File: src/rtl/neuromorphic_axi_lite_master.sv
// ---------------------------------------------------------------------------
// neuromorphic_axi_lite_master
//
// Turns single register commands (cmd_*) into AXI4-Lite write or read
// transactions and hands the slave's answer back on the rsp_* port. Only one
// transaction is in flight at a time: cmd_ready is high only while idle, and
// the response is held until the consumer takes it.
//
// Ports
//   S_AXI_ACLK, S_AXI_ARESETN   clock, asynchronous active-low reset
//   cmd_valid/cmd_ready         command handshake
//   cmd_write, cmd_addr,        1 = write / 0 = read, byte address,
//   cmd_wdata                   write data
//   rsp_valid/rsp_ready         response handshake
//   rsp_rdata, rsp_resp,        read data (0 for writes), BRESP/RRESP,
//   rsp_timeout                 phase timed out
//   M_AXI_*                     AXI4-Lite master channels AW, W, B, AR, R
//
// Build option
//   NEUROMORPHIC_AXI_TIMEOUT_EN  when defined, every AXI phase is bounded to
//   TIMEOUT_CYCLES cycles; an expired phase is abandoned and reported as
//   rsp_timeout=1 with rsp_resp=SLVERR and rsp_rdata=0. When undefined the
//   FSM waits on the slave indefinitely and rsp_timeout is constant 0.
// ---------------------------------------------------------------------------
module neuromorphic_axi_lite_master #(
    parameter int ADDR_WIDTH     = 9,
    parameter int DATA_WIDTH     = 32,
    parameter int TIMEOUT_CYCLES = 255
) (
    input  logic                    S_AXI_ACLK,
    input  logic                    S_AXI_ARESETN,
    // command
    input  logic                    cmd_valid,
    output logic                    cmd_ready,
    input  logic                    cmd_write,
    input  logic [ADDR_WIDTH-1:0]   cmd_addr,
    input  logic [DATA_WIDTH-1:0]   cmd_wdata,
    // response
    output logic                    rsp_valid,
    input  logic                    rsp_ready,
    output logic [DATA_WIDTH-1:0]   rsp_rdata,
    output logic [1:0]              rsp_resp,
    output logic                    rsp_timeout,
    // AXI4-Lite master
    output logic [ADDR_WIDTH-1:0]   M_AXI_AWADDR,
    output logic                    M_AXI_AWVALID,
    input  logic                    M_AXI_AWREADY,
    output logic [DATA_WIDTH-1:0]   M_AXI_WDATA,
    output logic [DATA_WIDTH/8-1:0] M_AXI_WSTRB,
    output logic                    M_AXI_WVALID,
    input  logic                    M_AXI_WREADY,
    input  logic [1:0]              M_AXI_BRESP,
    input  logic                    M_AXI_BVALID,
    output logic                    M_AXI_BREADY,
    output logic [ADDR_WIDTH-1:0]   M_AXI_ARADDR,
    output logic                    M_AXI_ARVALID,
    input  logic                    M_AXI_ARREADY,
    input  logic [DATA_WIDTH-1:0]   M_AXI_RDATA,
    input  logic [1:0]              M_AXI_RRESP,
    input  logic                    M_AXI_RVALID,
    output logic                    M_AXI_RREADY
);

    typedef enum logic [2:0] {
        ST_IDLE,
        ST_WR_REQ,
        ST_WR_RESP,
        ST_RD_REQ,
        ST_RD_DATA,
        ST_RSP
    } state_t;

    state_t                  state_q, state_d;
    logic [ADDR_WIDTH-1:0]   addr_q, addr_d;
    logic [DATA_WIDTH-1:0]   wdata_q, wdata_d;
    logic                    aw_done_q, aw_done_d;
    logic                    w_done_q, w_done_d;
    logic [DATA_WIDTH-1:0]   rdata_q, rdata_d;
    logic [1:0]              resp_q, resp_d;

    // AW and W complete independently; both may land in the same cycle.
    logic aw_hs, w_hs, aw_done_nxt, w_done_nxt;
    assign aw_hs       = M_AXI_AWVALID && M_AXI_AWREADY;
    assign w_hs        = M_AXI_WVALID  && M_AXI_WREADY;
    assign aw_done_nxt = aw_done_q || aw_hs;
    assign w_done_nxt  = w_done_q  || w_hs;

    // High when the current phase is abandoned this cycle.
    logic timeout_hit;

`ifdef NEUROMORPHIC_AXI_TIMEOUT_EN
    localparam int              CNT_W    = $clog2(TIMEOUT_CYCLES + 1);
    localparam logic [CNT_W-1:0] CNT_LAST = CNT_W'(TIMEOUT_CYCLES - 1);

    logic [CNT_W-1:0] cnt_q, cnt_d;
    logic             timeout_q, timeout_d;
    logic             waiting, phase_complete;

    assign waiting = (state_q == ST_WR_REQ)  || (state_q == ST_WR_RESP) ||
                     (state_q == ST_RD_REQ)  || (state_q == ST_RD_DATA);

    // A phase that completes in its last allowed cycle is not a timeout.
    assign phase_complete =
        ((state_q == ST_WR_REQ)  && aw_done_nxt && w_done_nxt) ||
        ((state_q == ST_WR_RESP) && M_AXI_BVALID)  ||
        ((state_q == ST_RD_REQ)  && M_AXI_ARREADY) ||
        ((state_q == ST_RD_DATA) && M_AXI_RVALID);

    assign timeout_hit = waiting && (cnt_q == CNT_LAST) && !phase_complete;

    // Counter restarts on every state change, so each phase gets its own budget.
    always_comb begin
        cnt_d = cnt_q;
        if (state_d != state_q) begin
            cnt_d = '0;
        end else if (waiting) begin
            cnt_d = cnt_q + 1'b1;
        end
    end

    always_comb begin
        timeout_d = timeout_q;
        if ((state_q == ST_IDLE) && cmd_valid) begin
            timeout_d = 1'b0;
        end else if (timeout_hit) begin
            timeout_d = 1'b1;
        end
    end

    always_ff @(posedge S_AXI_ACLK or negedge S_AXI_ARESETN) begin
        if (!S_AXI_ARESETN) begin
            cnt_q     <= '0;
            timeout_q <= 1'b0;
        end else begin
            cnt_q     <= cnt_d;
            timeout_q <= timeout_d;
        end
    end

    assign rsp_timeout = timeout_q;
`else
    logic cfg_unused;
    assign cfg_unused  = (TIMEOUT_CYCLES == 0);
    assign timeout_hit = 1'b0;
    assign rsp_timeout = 1'b0;
`endif

    // ---------------- state register ----------------
    always_ff @(posedge S_AXI_ACLK or negedge S_AXI_ARESETN) begin
        if (!S_AXI_ARESETN) begin
            state_q <= ST_IDLE;
        end else begin
            state_q <= state_d;
        end
    end

    // ---------------- next-state logic ----------------
    always_comb begin
        state_d = state_q;
        case (state_q)
            ST_IDLE: begin
                if (cmd_valid) begin
                    state_d = cmd_write ? ST_WR_REQ : ST_RD_REQ;
                end
            end
            ST_WR_REQ: begin
                if (aw_done_nxt && w_done_nxt) state_d = ST_WR_RESP;
                else if (timeout_hit)          state_d = ST_RSP;
            end
            ST_WR_RESP: begin
                if (M_AXI_BVALID || timeout_hit) state_d = ST_RSP;
            end
            ST_RD_REQ: begin
                if (M_AXI_ARREADY)    state_d = ST_RD_DATA;
                else if (timeout_hit) state_d = ST_RSP;
            end
            ST_RD_DATA: begin
                if (M_AXI_RVALID || timeout_hit) state_d = ST_RSP;
            end
            ST_RSP: begin
                if (rsp_ready) state_d = ST_IDLE;
            end
            default: state_d = ST_IDLE;
        endcase
    end

    // ---------------- datapath registers ----------------
    always_comb begin
        addr_d    = addr_q;
        wdata_d   = wdata_q;
        aw_done_d = aw_done_q;
        w_done_d  = w_done_q;
        rdata_d   = rdata_q;
        resp_d    = resp_q;
        case (state_q)
            ST_IDLE: begin
                if (cmd_valid) begin
                    addr_d    = cmd_addr;
                    wdata_d   = cmd_wdata;
                    aw_done_d = 1'b0;
                    w_done_d  = 1'b0;
                    rdata_d   = '0;
                    resp_d    = 2'b00;
                end
            end
            ST_WR_REQ: begin
                aw_done_d = aw_done_nxt;
                w_done_d  = w_done_nxt;
            end
            ST_WR_RESP: begin
                if (M_AXI_BVALID) resp_d = M_AXI_BRESP;
            end
            ST_RD_DATA: begin
                if (M_AXI_RVALID) begin
                    rdata_d = M_AXI_RDATA;
                    resp_d  = M_AXI_RRESP;
                end
            end
            default: ;
        endcase
        if (timeout_hit) begin
            rdata_d = '0;
            resp_d  = 2'b10;
        end
    end

    always_ff @(posedge S_AXI_ACLK or negedge S_AXI_ARESETN) begin
        if (!S_AXI_ARESETN) begin
            addr_q    <= '0;
            wdata_q   <= '0;
            aw_done_q <= 1'b0;
            w_done_q  <= 1'b0;
            rdata_q   <= '0;
            resp_q    <= 2'b00;
        end else begin
            addr_q    <= addr_d;
            wdata_q   <= wdata_d;
            aw_done_q <= aw_done_d;
            w_done_q  <= w_done_d;
            rdata_q   <= rdata_d;
            resp_q    <= resp_d;
        end
    end

    // ---------------- outputs ----------------
    // All handshake outputs decode the state register directly, so the async
    // reset drops them in the same instant it forces IDLE.
    always_comb begin
        cmd_ready     = (state_q == ST_IDLE);
        rsp_valid     = (state_q == ST_RSP);
        M_AXI_AWVALID = (state_q == ST_WR_REQ) && !aw_done_q;
        M_AXI_WVALID  = (state_q == ST_WR_REQ) && !w_done_q;
        M_AXI_BREADY  = (state_q == ST_WR_RESP);
        M_AXI_ARVALID = (state_q == ST_RD_REQ);
        M_AXI_RREADY  = (state_q == ST_RD_DATA);
    end

    assign M_AXI_AWADDR = addr_q;
    assign M_AXI_ARADDR = addr_q;
    assign M_AXI_WDATA  = wdata_q;
    assign M_AXI_WSTRB  = '1;
    assign rsp_rdata    = rdata_q;
    assign rsp_resp     = resp_q;

endmodule
File: config.mk
export PLATFORM = asap7
export DESIGN_NAME = neuromorphic_axi_lite_master
export DESIGN_NICKNAME = d
export VERILOG_FILES = /design/src/rtl/neuromorphic_axi_lite_master.sv
export SDC_FILE = /design/constraint.sdc
export NUM_CORES = 1
export LEC_CHECK = 0
export BUFFER_PORTS_ARGS = -buffer_cell BUFx2_ASAP7_75t_R
export CAP_MARGIN = 20
export CELL_PAD_IN_SITES_DETAIL_PLACEMENT = 1
export CELL_PAD_IN_SITES_GLOBAL_PLACEMENT = 2
export CORE_ASPECT_RATIO = 1.5
export CORE_MARGIN = 1
export CORE_UTILIZATION = 30
export CORNER = BC
export DETAILED_ROUTE_END_ITERATION = 16
export HOLD_SLACK_MARGIN = 10.0
export PLACE_DENSITY = 0.79
export SYNTH_ARGS = -nofsm -noshare
export SYNTH_HDL_FRONTEND = slang
export SYNTH_SLANG_ARGS = --single-unit
export TNS_END_PERCENT = 100
File: constraint.sdc
# times in ps, capacitances in fF
create_clock -name S_AXI_ACLK -period 242 [get_ports S_AXI_ACLK]
set_clock_uncertainty 20 [all_clocks]
set_input_delay 48.4 -clock S_AXI_ACLK [delete_from_list [all_inputs] [get_ports S_AXI_ACLK]]
set_output_delay 48.4 -clock S_AXI_ACLK [all_outputs]
set_load 0.5 [all_outputs]
Yosys cells after proc, flatten, opt, wreduce, memory -nomap -nowiden. Cells that the tools add are included.

Latch bits: 0. RAM bits: 0. ROM bits: 0. Logic and storage cells: 54. Register bits: 80. Bits of input ports: 87. Output and inout port bits: 96. Memories: 0.

Div/mod/pow operators: 0. Shift operators: 0. Mux-type cells: 18. Eq/ne operators: 11. $lt $le $gt $ge: 0. $add $sub $neg: 0. Reductions and logical operators: 18. Multipliers: 0. Bitwise gates (word level): 0.

Operator list (number): 32-bit two-way mux (2); 32-bit one-hot mux with 2 select lines (1); 3-bit two-way mux (6); 3-bit one-hot mux with 6 select lines (1); 2-bit two-way mux (4); 2-bit != test, second input constant (4); 3-bit by 2-bit == test with 1-bit output, second input constant (2); 3-bit == test, second input constant (2); 2-bit one-hot mux with 3 select lines (1); 6-bit AND reduction (1); 1-bit logical AND (5); 2-bit by 1-bit != test with 1-bit output, second input constant (2); 1-bit one-hot mux with 2 select lines (2); 2-bit AND reduction (2); 4-bit AND reduction (1); 2-bit nonzero test (2); 3-bit by 1-bit == test with 1-bit output, second input constant (1); 3-bit zero test (1); 3-bit AND reduction (1); 3-bit nonzero test (1); 1-bit zero test (2); 1-bit logical OR (2); 1-bit two-way mux (1).

Logic depth before layout (Yosys ltp). Gate-level depths: netlist of run 1.

Depth after elaboration: 7. Gate-level depth with buffers: 6. Gate-level depth less buffers: 5.

Worst setup path after synthesis of run 1. OpenSTA, ideal clock, no wires.

Path kind: register to register. Start point: reg state_q[2]. End point: reg rdata_q[0] (netlist: rsp_rdata[0]). Library setup time: 14.6 ps. Cell stages (with the launch flop): 7. Period minus slack after synthesis: 207.0 ps. Data arrival time: 172.4 ps. Slack: 35.0 ps. Required time: 207.4 ps. Buffers on the path: 2. Cells stage by stage: DFFASRHQNx1 INVx1 AND3x1 BUFx3 BUFx2 AND3x1 AO21x2.

Cells in the longest elaborated chain, start to end: 3. Elaborated cells on any way between the ends: 7. Those cells by class: eq/ne (3); mux (1); reduce/logical (3).

RTL lines: from (decl) (line 73) `state_t state_q, state_d;`; from (signal assigned) (line 153) `state_q <= state_d;`; 3-bit == test / 3-bit zero test (equally long branches) (line 195) `case (state_q)`; 2-bit != test (no line) / 2-bit nonzero test (equally long branches); 3-bit AND reduction (no line); to (signal assigned) (line 240) `rdata_q <= rdata_d;`; to (decl) (line 78) `logic [DATA_WIDTH-1:0] rdata_q, rdata_d;`.

Several ways; a longest one is shown, not always the timed one. A chain may end at the register's enable or synchronous reset.

Worst setup path in the final report of run 1.
Start point: reg state_q[1]. End point: out M_AXI_BREADY.

Cells in the longest elaborated chain, start to end: 1.

RTL lines: 3-bit by 2-bit == test with 1-bit output (line 253) `M_AXI_BREADY = (state_q == ST_WR_RESP);`; to (decl) (line 54) `output logic M_AXI_BREADY,`.

Every way passes these cells.

==> flow_metrics.env, run 1 <==
export IMPL_peakVddDrop_v=0.00958
export IMPL_cts_tree="built"
export IMPL_rsz0062_at_grt="yes"
export IMPL_dieArea_um2=240
export IMPL_yosys_area_share_xor_xnor_pct=0
export IMPL_combPwrFrac_pct=51.6
export IMPL_drt_pre_antenna_iters=2
export IMPL_synth_comb_area_leader="simple AND/OR/NAND/NOR gates"
export IMPL_antenna_left=0
export IMPL_setup_tns_ps=0
export IMPL_dp_final_hpwl_um=1070
export IMPL_mostFrequentLayoutCells="BUFx2 (314), TIEHIx1 (84), DFFASRHQNx1 (80), INVx1 (80), AO21x1 (71)"
export IMPL_route_detailed_drc=0
export IMPL_hold_class="in2reg"
export IMPL_synthAdderAreaFrac_pct=0
export IMPL_slew_headroom_pct=66.2
export IMPL_worstMarginPinSlew_ps=108
export IMPL_final_common_cell="BUFx2"
export IMPL_ys_warn_count=1
export IMPL_postRouteWirelength_um=1560
export IMPL_total_power_mw=2.51
export IMPL_synth_cell_types=27
export IMPL_chipWidth_um=13.0
export IMPL_portBuffers=177
export IMPL_synthSimpleGateAreaFrac_pct=16.0
export IMPL_cp_required_ps=174
export IMPL_grt_pass1_wl_um=2480
export IMPL_area_delta_synth_final_pct=57.3
export IMPL_startpoint_type="flip-flop"
export IMPL_place_gp_congestion=0.534
export IMPL_synth_cells=386
export IMPL_avgSynthCellArea_um2=0.141
export IMPL_drt_iter0_markers=71
export IMPL_clk_latency_ps=47
export IMPL_clock_sinks=80
export IMPL_ys_ff_latch=80
export IMPL_die_h_um=18.5
export IMPL_num_nets_final=869
export IMPL_fin_util_pct=48.3
export IMPL_start_util_pct=30.7
export IMPL_path_class="reg2out"
export IMPL_p_seq_share_pct=36.6
export IMPL_clock_tree_root_cell="BUFx4"
export IMPL_antenna_diode_count=0
export IMPL_clock_path_buffers=2
export IMPL_max_freq_mhz=4150
export IMPL_p_per_area_nw_per_um2=29400
export IMPL_cts_buffers=9
export IMPL_path_max_fanout=7
export IMPL_clock_power_share_pct=11.8
export IMPL_drive_gt1_share_pct=47.8
export IMPL_post_route_period_util_pct=99.6
export IMPL_switchingPower_mw=0.911
export IMPL_dr_total_vias=4894
export IMPL_yosysSeqAreaShare_pct=55.9
export IMPL_status="finished clean"
export IMPL_p_leak_nw=40.4
export IMPL_fin_crit_ps=241
export IMPL_end_kind="primary output"
export IMPL_slew_viol_final=0
export IMPL_clkSlewWorstSetupHoldPaths_ps=20
export IMPL_finalHoldViolCount=0
export IMPL_m3_length_um=763
export IMPL_wl_per_cell_um=1.72
export IMPL_rows=60
export IMPL_grt_pass1_vias=4981
export IMPL_setup_viol=0
export IMPL_sw_frac_of_total_pct=36.2
export IMPL_io_pin_count=183
export IMPL_core_area_um2=177
export IMPL_worst_endpoint_arrival_ps=173
export IMPL_n_fill_cell=1328
export IMPL_vias_per_cell=5.40
export IMPL_m4_length_um=157
export IMPL_grt_usage_pct=7.98
export IMPL_htreeDepth=3
export IMPL_drv_cap=0
export IMPL_netlist_area_um2=54.3
export IMPL_drt_m2_wl_um=554
export IMPL_synth_compound_area_share_pct=15.7
export IMPL_cellInternalPower_mw=1.60
export IMPL_grt_start_max_net_pins=45
export IMPL_grt_ovfl_total=0
[stage by stage]
step | worst slack, ps | hold slack, ps | instance area (µm²) | std cells
after floorplan | 35.0 | 11.5 | 57.9 | 469
after global placement | 25.1 | 21.6 | 72.3 | 741
after detailed placement | 23.1 | 22.5 | 72.3 | 741
after CTS | -0.0821 | 10.1 | 84.9 | 901
after global routing | -4.03 | 10.4 | 85.4 | 907
final | 1.09 | 11.6 | 85.4 | 907
[routing by layer]
layer / vias to the layer above / track usage (%) / part of all wire [%]
M4: 85 / 3.10 / 10
M7: - / 0 / 0
M2: 2609 / 16.7 / 36
M3: 305 / 16.4 / 49
M6: 0 / 0 / 0
M1: 1895 / - / -
M5: 0 / 2.95 / 5.3
[area by class of cell]
| type | count | area [µm²] | share of cell area [%] |
|---|---|---|---|
| timing repair buffer | 337 | 25.4 | 29.7 |
| tap | 120 | 3.50 | 4.10 |
| tie | 85 | 3.72 | 4.35 |
| sequential | 80 | 30.3 | 35.5 |
| inverter | 82 | 3.62 | 4.23 |
| multi-input combinational | 187 | 17.4 | 20.3 |
| clock buffer | 10 | 0.991 | 1.16 |
| clock inverter | 6 | 0.525 | 0.615 |
[logic make-up after synthesis]
family	Yosys count
other cells	2
simple gates	96
buf+inv	117
flops	80
compound gates	91
[sequential cells by signal, summed over array words and instances (netlist names)]
| name | cells |
|---|---|
| M_AXI_WDATA | 32 |
| rsp_resp | 2 |
| state_q | 3 |
| aw_done_q | 1 |
| M_AXI_ARADDR | 9 |
| w_done_q | 1 |
| rsp_rdata | 32 |
[final timing paths]
check	start	end	slack [ps]	cells after the start
max	state_q[1]	M_AXI_BREADY	1	5
min	M_AXI_RDATA[30]	rsp_rdata[30]	12	4
max reg2reg	state_q[1]	rsp_rdata[8]	8	7
min reg2reg	aw_done_q	aw_done_q	23	1
max in group asynchronous	S_AXI_ARESETN	state_q[0]	148	4
min in group asynchronous	S_AXI_ARESETN	rsp_rdata[22]	22	4
[critical path: stages, from the launching register on]
cell and delay (ps):
DFFASRHQNx1 44, BUFx6f 18, BUFx4f 17, INVx2 9
AND3x1 21, BUFx2 15
[cell usage after synthesis]
| master | n | area (µm²) |
|---|---|---|
| AND2x4 | 1 | 0.146 |
| BUFx4f | 1 | 0.117 |
| AOI22x1 | 1 | 0.146 |
| DFFASRHQNx1 | 80 | 30.3 |
| AO22x1 | 3 | 0.394 |
| OA21x2 | 3 | 0.306 |
| INVx1 | 81 | 3.54 |
| AND2x2 | 4 | 0.350 |
| AO21x2 | 7 | 0.714 |
| TIELOx1 | 1 | 0.0437 |
| NAND2x1 | 3 | 0.262 |
| BUFx2 | 21 | 1.53 |
| AND3x1 | 36 | 3.15 |
| AO21x1 | 71 | 6.21 |
| TIEHIx1 | 1 | 0.0437 |
| AND3x4 | 1 | 0.204 |
| OA211x2 | 1 | 0.117 |
| INVx2 | 1 | 0.0583 |
| OR4x1 | 2 | 0.204 |
| NOR2x1 | 43 | 3.76 |
| OR3x1 | 4 | 0.350 |
| AOI21x1 | 4 | 0.467 |
| BUFx3 | 8 | 0.700 |
| BUFx6f | 5 | 0.729 |
| NOR3x1 | 1 | 0.160 |
| AO33x2 | 1 | 0.146 |
| AND3x2 | 1 | 0.102 |
[power groups by stage]
stage	Sequential, mW	Clock (mW)	Combinational (mW)
after floorplan	0.919	0	0.827
after global placement	0.936	0	1.16
after detailed placement	0.942	0	1.17
after CTS	0.920	0.305	1.30
after global routing	0.933	0.321	1.37
final	0.920	0.297	1.30
[what timing repair did]
action,in CTS,in global routing
endpoints found under the hold margin,98,11
hold buffers,133,5
resized for setup,8,1
pin swaps,3,2
setup endpoints to repair,5,4
setup buffers,10,1
gates cloned,1,0
(Power assumes the default switching activity.)
==> run 2: changes to the inputs <==
clock period = 270 ps   (was 242 ps; I/O delays follow)
==> flow_metrics.env, run 2 (same netlist as run 1, synthesis figures left out) <==
export IMPL_status="finished clean"
export IMPL_slowest_stage="DFFASRHQNx1"
export IMPL_grt_start_max_net_pins=50
export IMPL_clk_latency_ps=48
export IMPL_peakVddDrop_v=0.00922
export IMPL_setup_tns_ps=0
export IMPL_chipWidth_um=13.0
export IMPL_fin_util_pct=47.3
export IMPL_cts_tree="built"
export IMPL_dr_total_vias=4791
export IMPL_post_route_period_util_pct=97.9
export IMPL_cp_required_ps=196
export IMPL_postRouteWirelength_um=1530
export IMPL_clock_tree_root_cell="BUFx4"
export IMPL_drt_pre_antenna_iters=4
export IMPL_core_area_um2=177
export IMPL_path_class="reg2out"
export IMPL_wl_per_cell_um=1.73
export IMPL_antenna_diode_count=0
export IMPL_path_cells="BUFx6f, AND3x1, BUFx10, BUFx2"
export IMPL_num_nets_final=844
export IMPL_p_leak_nw=38.9
export IMPL_dp_cells=741
export IMPL_dieArea_um2=240
export IMPL_slew_headroom_pct=71.7
export IMPL_rsz0062_at_grt="no"
export IMPL_portBuffers=177
export IMPL_instances_no_fill=882
export IMPL_die_h_um=18.5
export IMPL_final_common_cell="BUFx2"
export IMPL_fin_crit_ps=264
export IMPL_route_detailed_drc=0
export IMPL_hold_class="in2async"
export IMPL_rows=60
export IMPL_mostFrequentLayoutCells="BUFx2 (298), TIEHIx1 (84), INVx1 (81)"
export IMPL_slew_viol_final=0
export IMPL_drt_iter0_markers=103
export IMPL_area_delta_synth_final_pct=54.0
export IMPL_clock_path_buffers=2
export IMPL_grt_pass1_vias=4937
export IMPL_end_kind="primary output"
export IMPL_startpoint_type="flip-flop"
export IMPL_dp_final_hpwl_um=1080
export IMPL_place_gp_congestion=0.530
export IMPL_grt_pass1_wl_um=2410
export IMPL_clock_sinks=80
export IMPL_vias_per_cell=5.43
export IMPL_cts_buffers=9
export IMPL_clkSlewWorstSetupHoldPaths_ps=20
export IMPL_drive_gt1_share_pct=45.7
export IMPL_start_util_pct=30.7
export IMPL_worst_endpoint_arrival_ps=190
export IMPL_grt_ovfl_total=0
export IMPL_grt_usage_pct=7.78
export IMPL_cpPeakStageDelay_ps=50
export IMPL_io_pin_count=183
export IMPL_finalHoldViolCount=0
export IMPL_htreeDepth=3
export IMPL_setup_viol=0
export IMPL_path_max_fanout=37
export IMPL_layout_setup_ws_ps=5.55
export IMPL_p_per_area_nw_per_um2=26800
export IMPL_antenna_left=0
export IMPL_max_freq_mhz=3780
export IMPL_drv_cap=0
export IMPL_worstMarginPinSlew_ps=90.5
export IMPL_dpl_worst_slack_ps=36.9
export IMPL_total_power_mw=2.24
## run 2: where the power goes
| part | internal [mW] | switching [mW] | total [mW] | leakage [nW] |
|---|---|---|---|---|
| Combinational | 0.598 | 0.520 | 1.12 | 28.8 |
| Clock | 0.122 | 0.176 | 0.298 | 1.39 |
| Sequential | 0.702 | 0.121 | 0.822 | 8.77 |
| Total | 1.42 | 0.816 | 2.24 | 38.9 |
## run 2: path summary, 6_finish.rpt
path / from / endpoint / slack (ps) / cells past startpoint
worst max-delay path: state_q[1] / M_AXI_RREADY / 6 / 4
worst min-delay path: S_AXI_ARESETN / rsp_rdata[4] / 13 / 3
worst max register to register: state_q[2] / rsp_rdata[23] / 33 / 7
worst min register to register: w_done_q / w_done_q / 22 / 1
max in group asynchronous: S_AXI_ARESETN / rsp_rdata[8] / 161 / 4
min in group S_AXI_ACLK: M_AXI_RDATA[10] / rsp_rdata[10] / 14 / 4
## run 2: final cells by class
type,count,area (µm²)
Clock buffer,10,1.15
Clock inverter,6,0.816
Fill cell,1295,93.1
Inverter,82,3.60
Multi-Input combinational cell,187,17.2
Sequential cell,80,30.3
Tap cell,120,3.50
Tie cell,85,3.72
Timing Repair Buffer,312,23.3
## run 2: worst max-delay path, delay by kind of cell, from the launching register on
kind | cells | cell delay [ps]
AND/OR/NAND/NOR | 1 | 23
buffers and inverters | 3 | 61
flip-flops | 1 | 50
## run 2: layer usage
layer  global-route usage, %  wire (µm)  vias up
M1                         -          -     1845
M5                      3.27         91        0
M7                         0          0        -
M2                      16.0        531     2556
M3                      15.9        748      295
M6                         0          0        0
M4                      2.97        154       95
## run 2: repair_timing
action,4_1_cts,5_1_grt
setup buffers,4,0
hold buffers,120,1
endpoints found under the hold margin,98,1
setup endpoints to repair,3,2
gates resized for setup,0,2
## run 2: through the flow
step           cell area, µm²  hold slack, ps
2_1_floorplan            57.9            17.1
3_3_place_gp             72.3            21.4
3_5_place_dp             72.3            21.8
4_1_cts                  83.4            10.2
5_1_grt                  83.6            11.6
6_report                 83.6            13.4
==> run 3: changes to the inputs <==
CORE_ASPECT_RATIO = 0.9   (was 1.5)
==> flow_metrics.env, run 3 (same netlist as run 1, synthesis figures left out) <==
export IMPL_instances_no_fill=853
export IMPL_rsz0062_at_grt="no"
export IMPL_grt_start_max_net_pins=52
export IMPL_p_leak_nw=39.4
export IMPL_m4_length_um=114
export IMPL_post_route_period_util_pct=96.2
export IMPL_cp_required_ps=196
export IMPL_chipWidth_um=16.2
export IMPL_n_fill_cell=1280
export IMPL_multi_input_area_um2=17.2
export IMPL_finalHoldViolCount=0
export IMPL_antenna_diode_count=0
export IMPL_drv_cap=0
export IMPL_r2r_start="state_q[2]"
export IMPL_route_detailed_drc=0
export IMPL_grt_usage_pct=8.06
export IMPL_worstRegToRegCells=7
export IMPL_drt_iter0_markers=77
export IMPL_worst_endpoint_arrival_ps=186
export IMPL_worstMarginPinSlew_ps=111
export IMPL_end_kind="primary output"
export IMPL_grt_pass1_wl_um=2450
export IMPL_postRouteWirelength_um=1550
export IMPL_clkSlewWorstSetupHoldPaths_ps=19
export IMPL_dieArea_um2=239
export IMPL_drive_gt1_share_pct=45.6
export IMPL_layout_setup_ws_ps=10.2
export IMPL_start_util_pct=30.9
export IMPL_status="finished clean"
export IMPL_cpPeakStageDelay_ps=46
export IMPL_clk_latency_ps=47
export IMPL_cts_tree="built"
export IMPL_path_class="reg2out"
export IMPL_min_delay_start="cmd_write"
export IMPL_r2r_end="rsp_rdata[7]"
export IMPL_slowest_stage="DFFASRHQNx1"
export IMPL_setup_viol=0
export IMPL_clock_tree_root_cell="BUFx4"
export IMPL_regArea_um2=30.3
export IMPL_r2r_slack_ps=30
export IMPL_area_delta_synth_final_pct=52.8
export IMPL_critPathLaunch="state_q[2]"
export IMPL_path_max_fanout=37
export IMPL_dp_final_hpwl_um=1070
export IMPL_grt_pass1_vias=4889
export IMPL_total_power_mw=2.29
export IMPL_setup_tns_ps=0
export IMPL_clock_sinks=80
export IMPL_wl_per_cell_um=1.82
export IMPL_drt_pre_antenna_iters=3
export IMPL_endpoint="M_AXI_RREADY"
export IMPL_grt_ovfl_total=0
export IMPL_cts_buffers=9
export IMPL_htreeDepth=3
export IMPL_portBuffers=177
export IMPL_dpl_worst_slack_ps=28.2
export IMPL_io_pin_count=183
export IMPL_dr_total_vias=4828
export IMPL_num_nets_final=843
export IMPL_place_gp_congestion=0.549
export IMPL_slew_headroom_pct=65.4
export IMPL_startpoint_type="flip-flop"
export IMPL_dp_cells=710
export IMPL_peakVddDrop_v=0.00581
export IMPL_vias_per_cell=5.66
export IMPL_m3_length_um=725
export IMPL_mostFrequentLayoutCells="BUFx2 (298), TIEHIx1 (84), INVx1 (81)"
export IMPL_drt_m2_wl_um=603
export IMPL_hold_class="in2reg"
export IMPL_rows=46
export IMPL_path_cells="INVx1, AND3x1, BUFx10, BUFx2"
export IMPL_final_common_cell="BUFx2"
export IMPL_clock_path_buffers=2
export IMPL_die_h_um=14.8
export IMPL_slew_viol_final=0
export IMPL_max_freq_mhz=3850
export IMPL_antenna_left=0
export IMPL_core_area_um2=176
export IMPL_p_per_area_nw_per_um2=27600
export IMPL_fin_crit_ps=260
[run 3: worst min path at each step]
stage	to	cells after the start	slack, ps
floorplan	M_AXI_ARADDR[0]	0	17
CTS	state_q[2]	3	11
finish	state_q[1]	4	16
global placement	aw_done_q	1	22
detailed placement	aw_done_q	1	22
global route	state_q[1]	4	12
[run 3: repair_timing]
action                                  4_1_cts  5_1_grt
pin swaps                                     0        0
endpoints found under the hold margin        99        1
endpoints found under the setup margin        3        1
hold buffers                                120        1
setup buffers                                 4        2
gates resized for setup                       1        0
[run 3: layer usage]
layer	track usage (%)	up-vias	part of all wire [%]
M1	-	1843	-
M2	17.2	2587	39
M3	15.9	289	47
M4	2.34	109	7.3
M5	4.12	0	7.1
M6	0	0	0
M7	0	-	0
[run 3: through the flow]
| step | util, % | cell area (µm²) | hold WS [ps] |
|---|---|---|---|
| after CTS | 47.0 | 82.6 | 11.0 |
| after global placement | 40.6 | 71.3 | 21.6 |
| after floorplan | - | 57.9 | 17.1 |
| final | 47.2 | 82.9 | 15.6 |
| after detailed placement | 40.6 | 71.3 | 21.9 |
| after global routing | 47.2 | 82.9 | 12.2 |
[run 3: critical path: cells and delay by family (launching register included)]
family,cells,cell delay [ps]
flip-flops,1,46
AND/OR/NAND/NOR,1,26
buffers and inverters,3,60
[run 3: power breakdown]
group / switching, mW / internal (mW)
Combinational: 0.514 / 0.598
Clock: 0.161 / 0.193
Sequential: 0.121 / 0.702
[run 3: final cells by class]
cell class | count | share of cell area (%)
well taps | 92 | 3.23
repair buffers | 311 | 28.1
clock inverters | 2 | 0.229
tie cells | 85 | 4.48
flip-flops and latches | 80 | 36.6
multi-input cells | 187 | 20.7
clock buffers | 14 | 2.37
inverters | 82 | 4.34
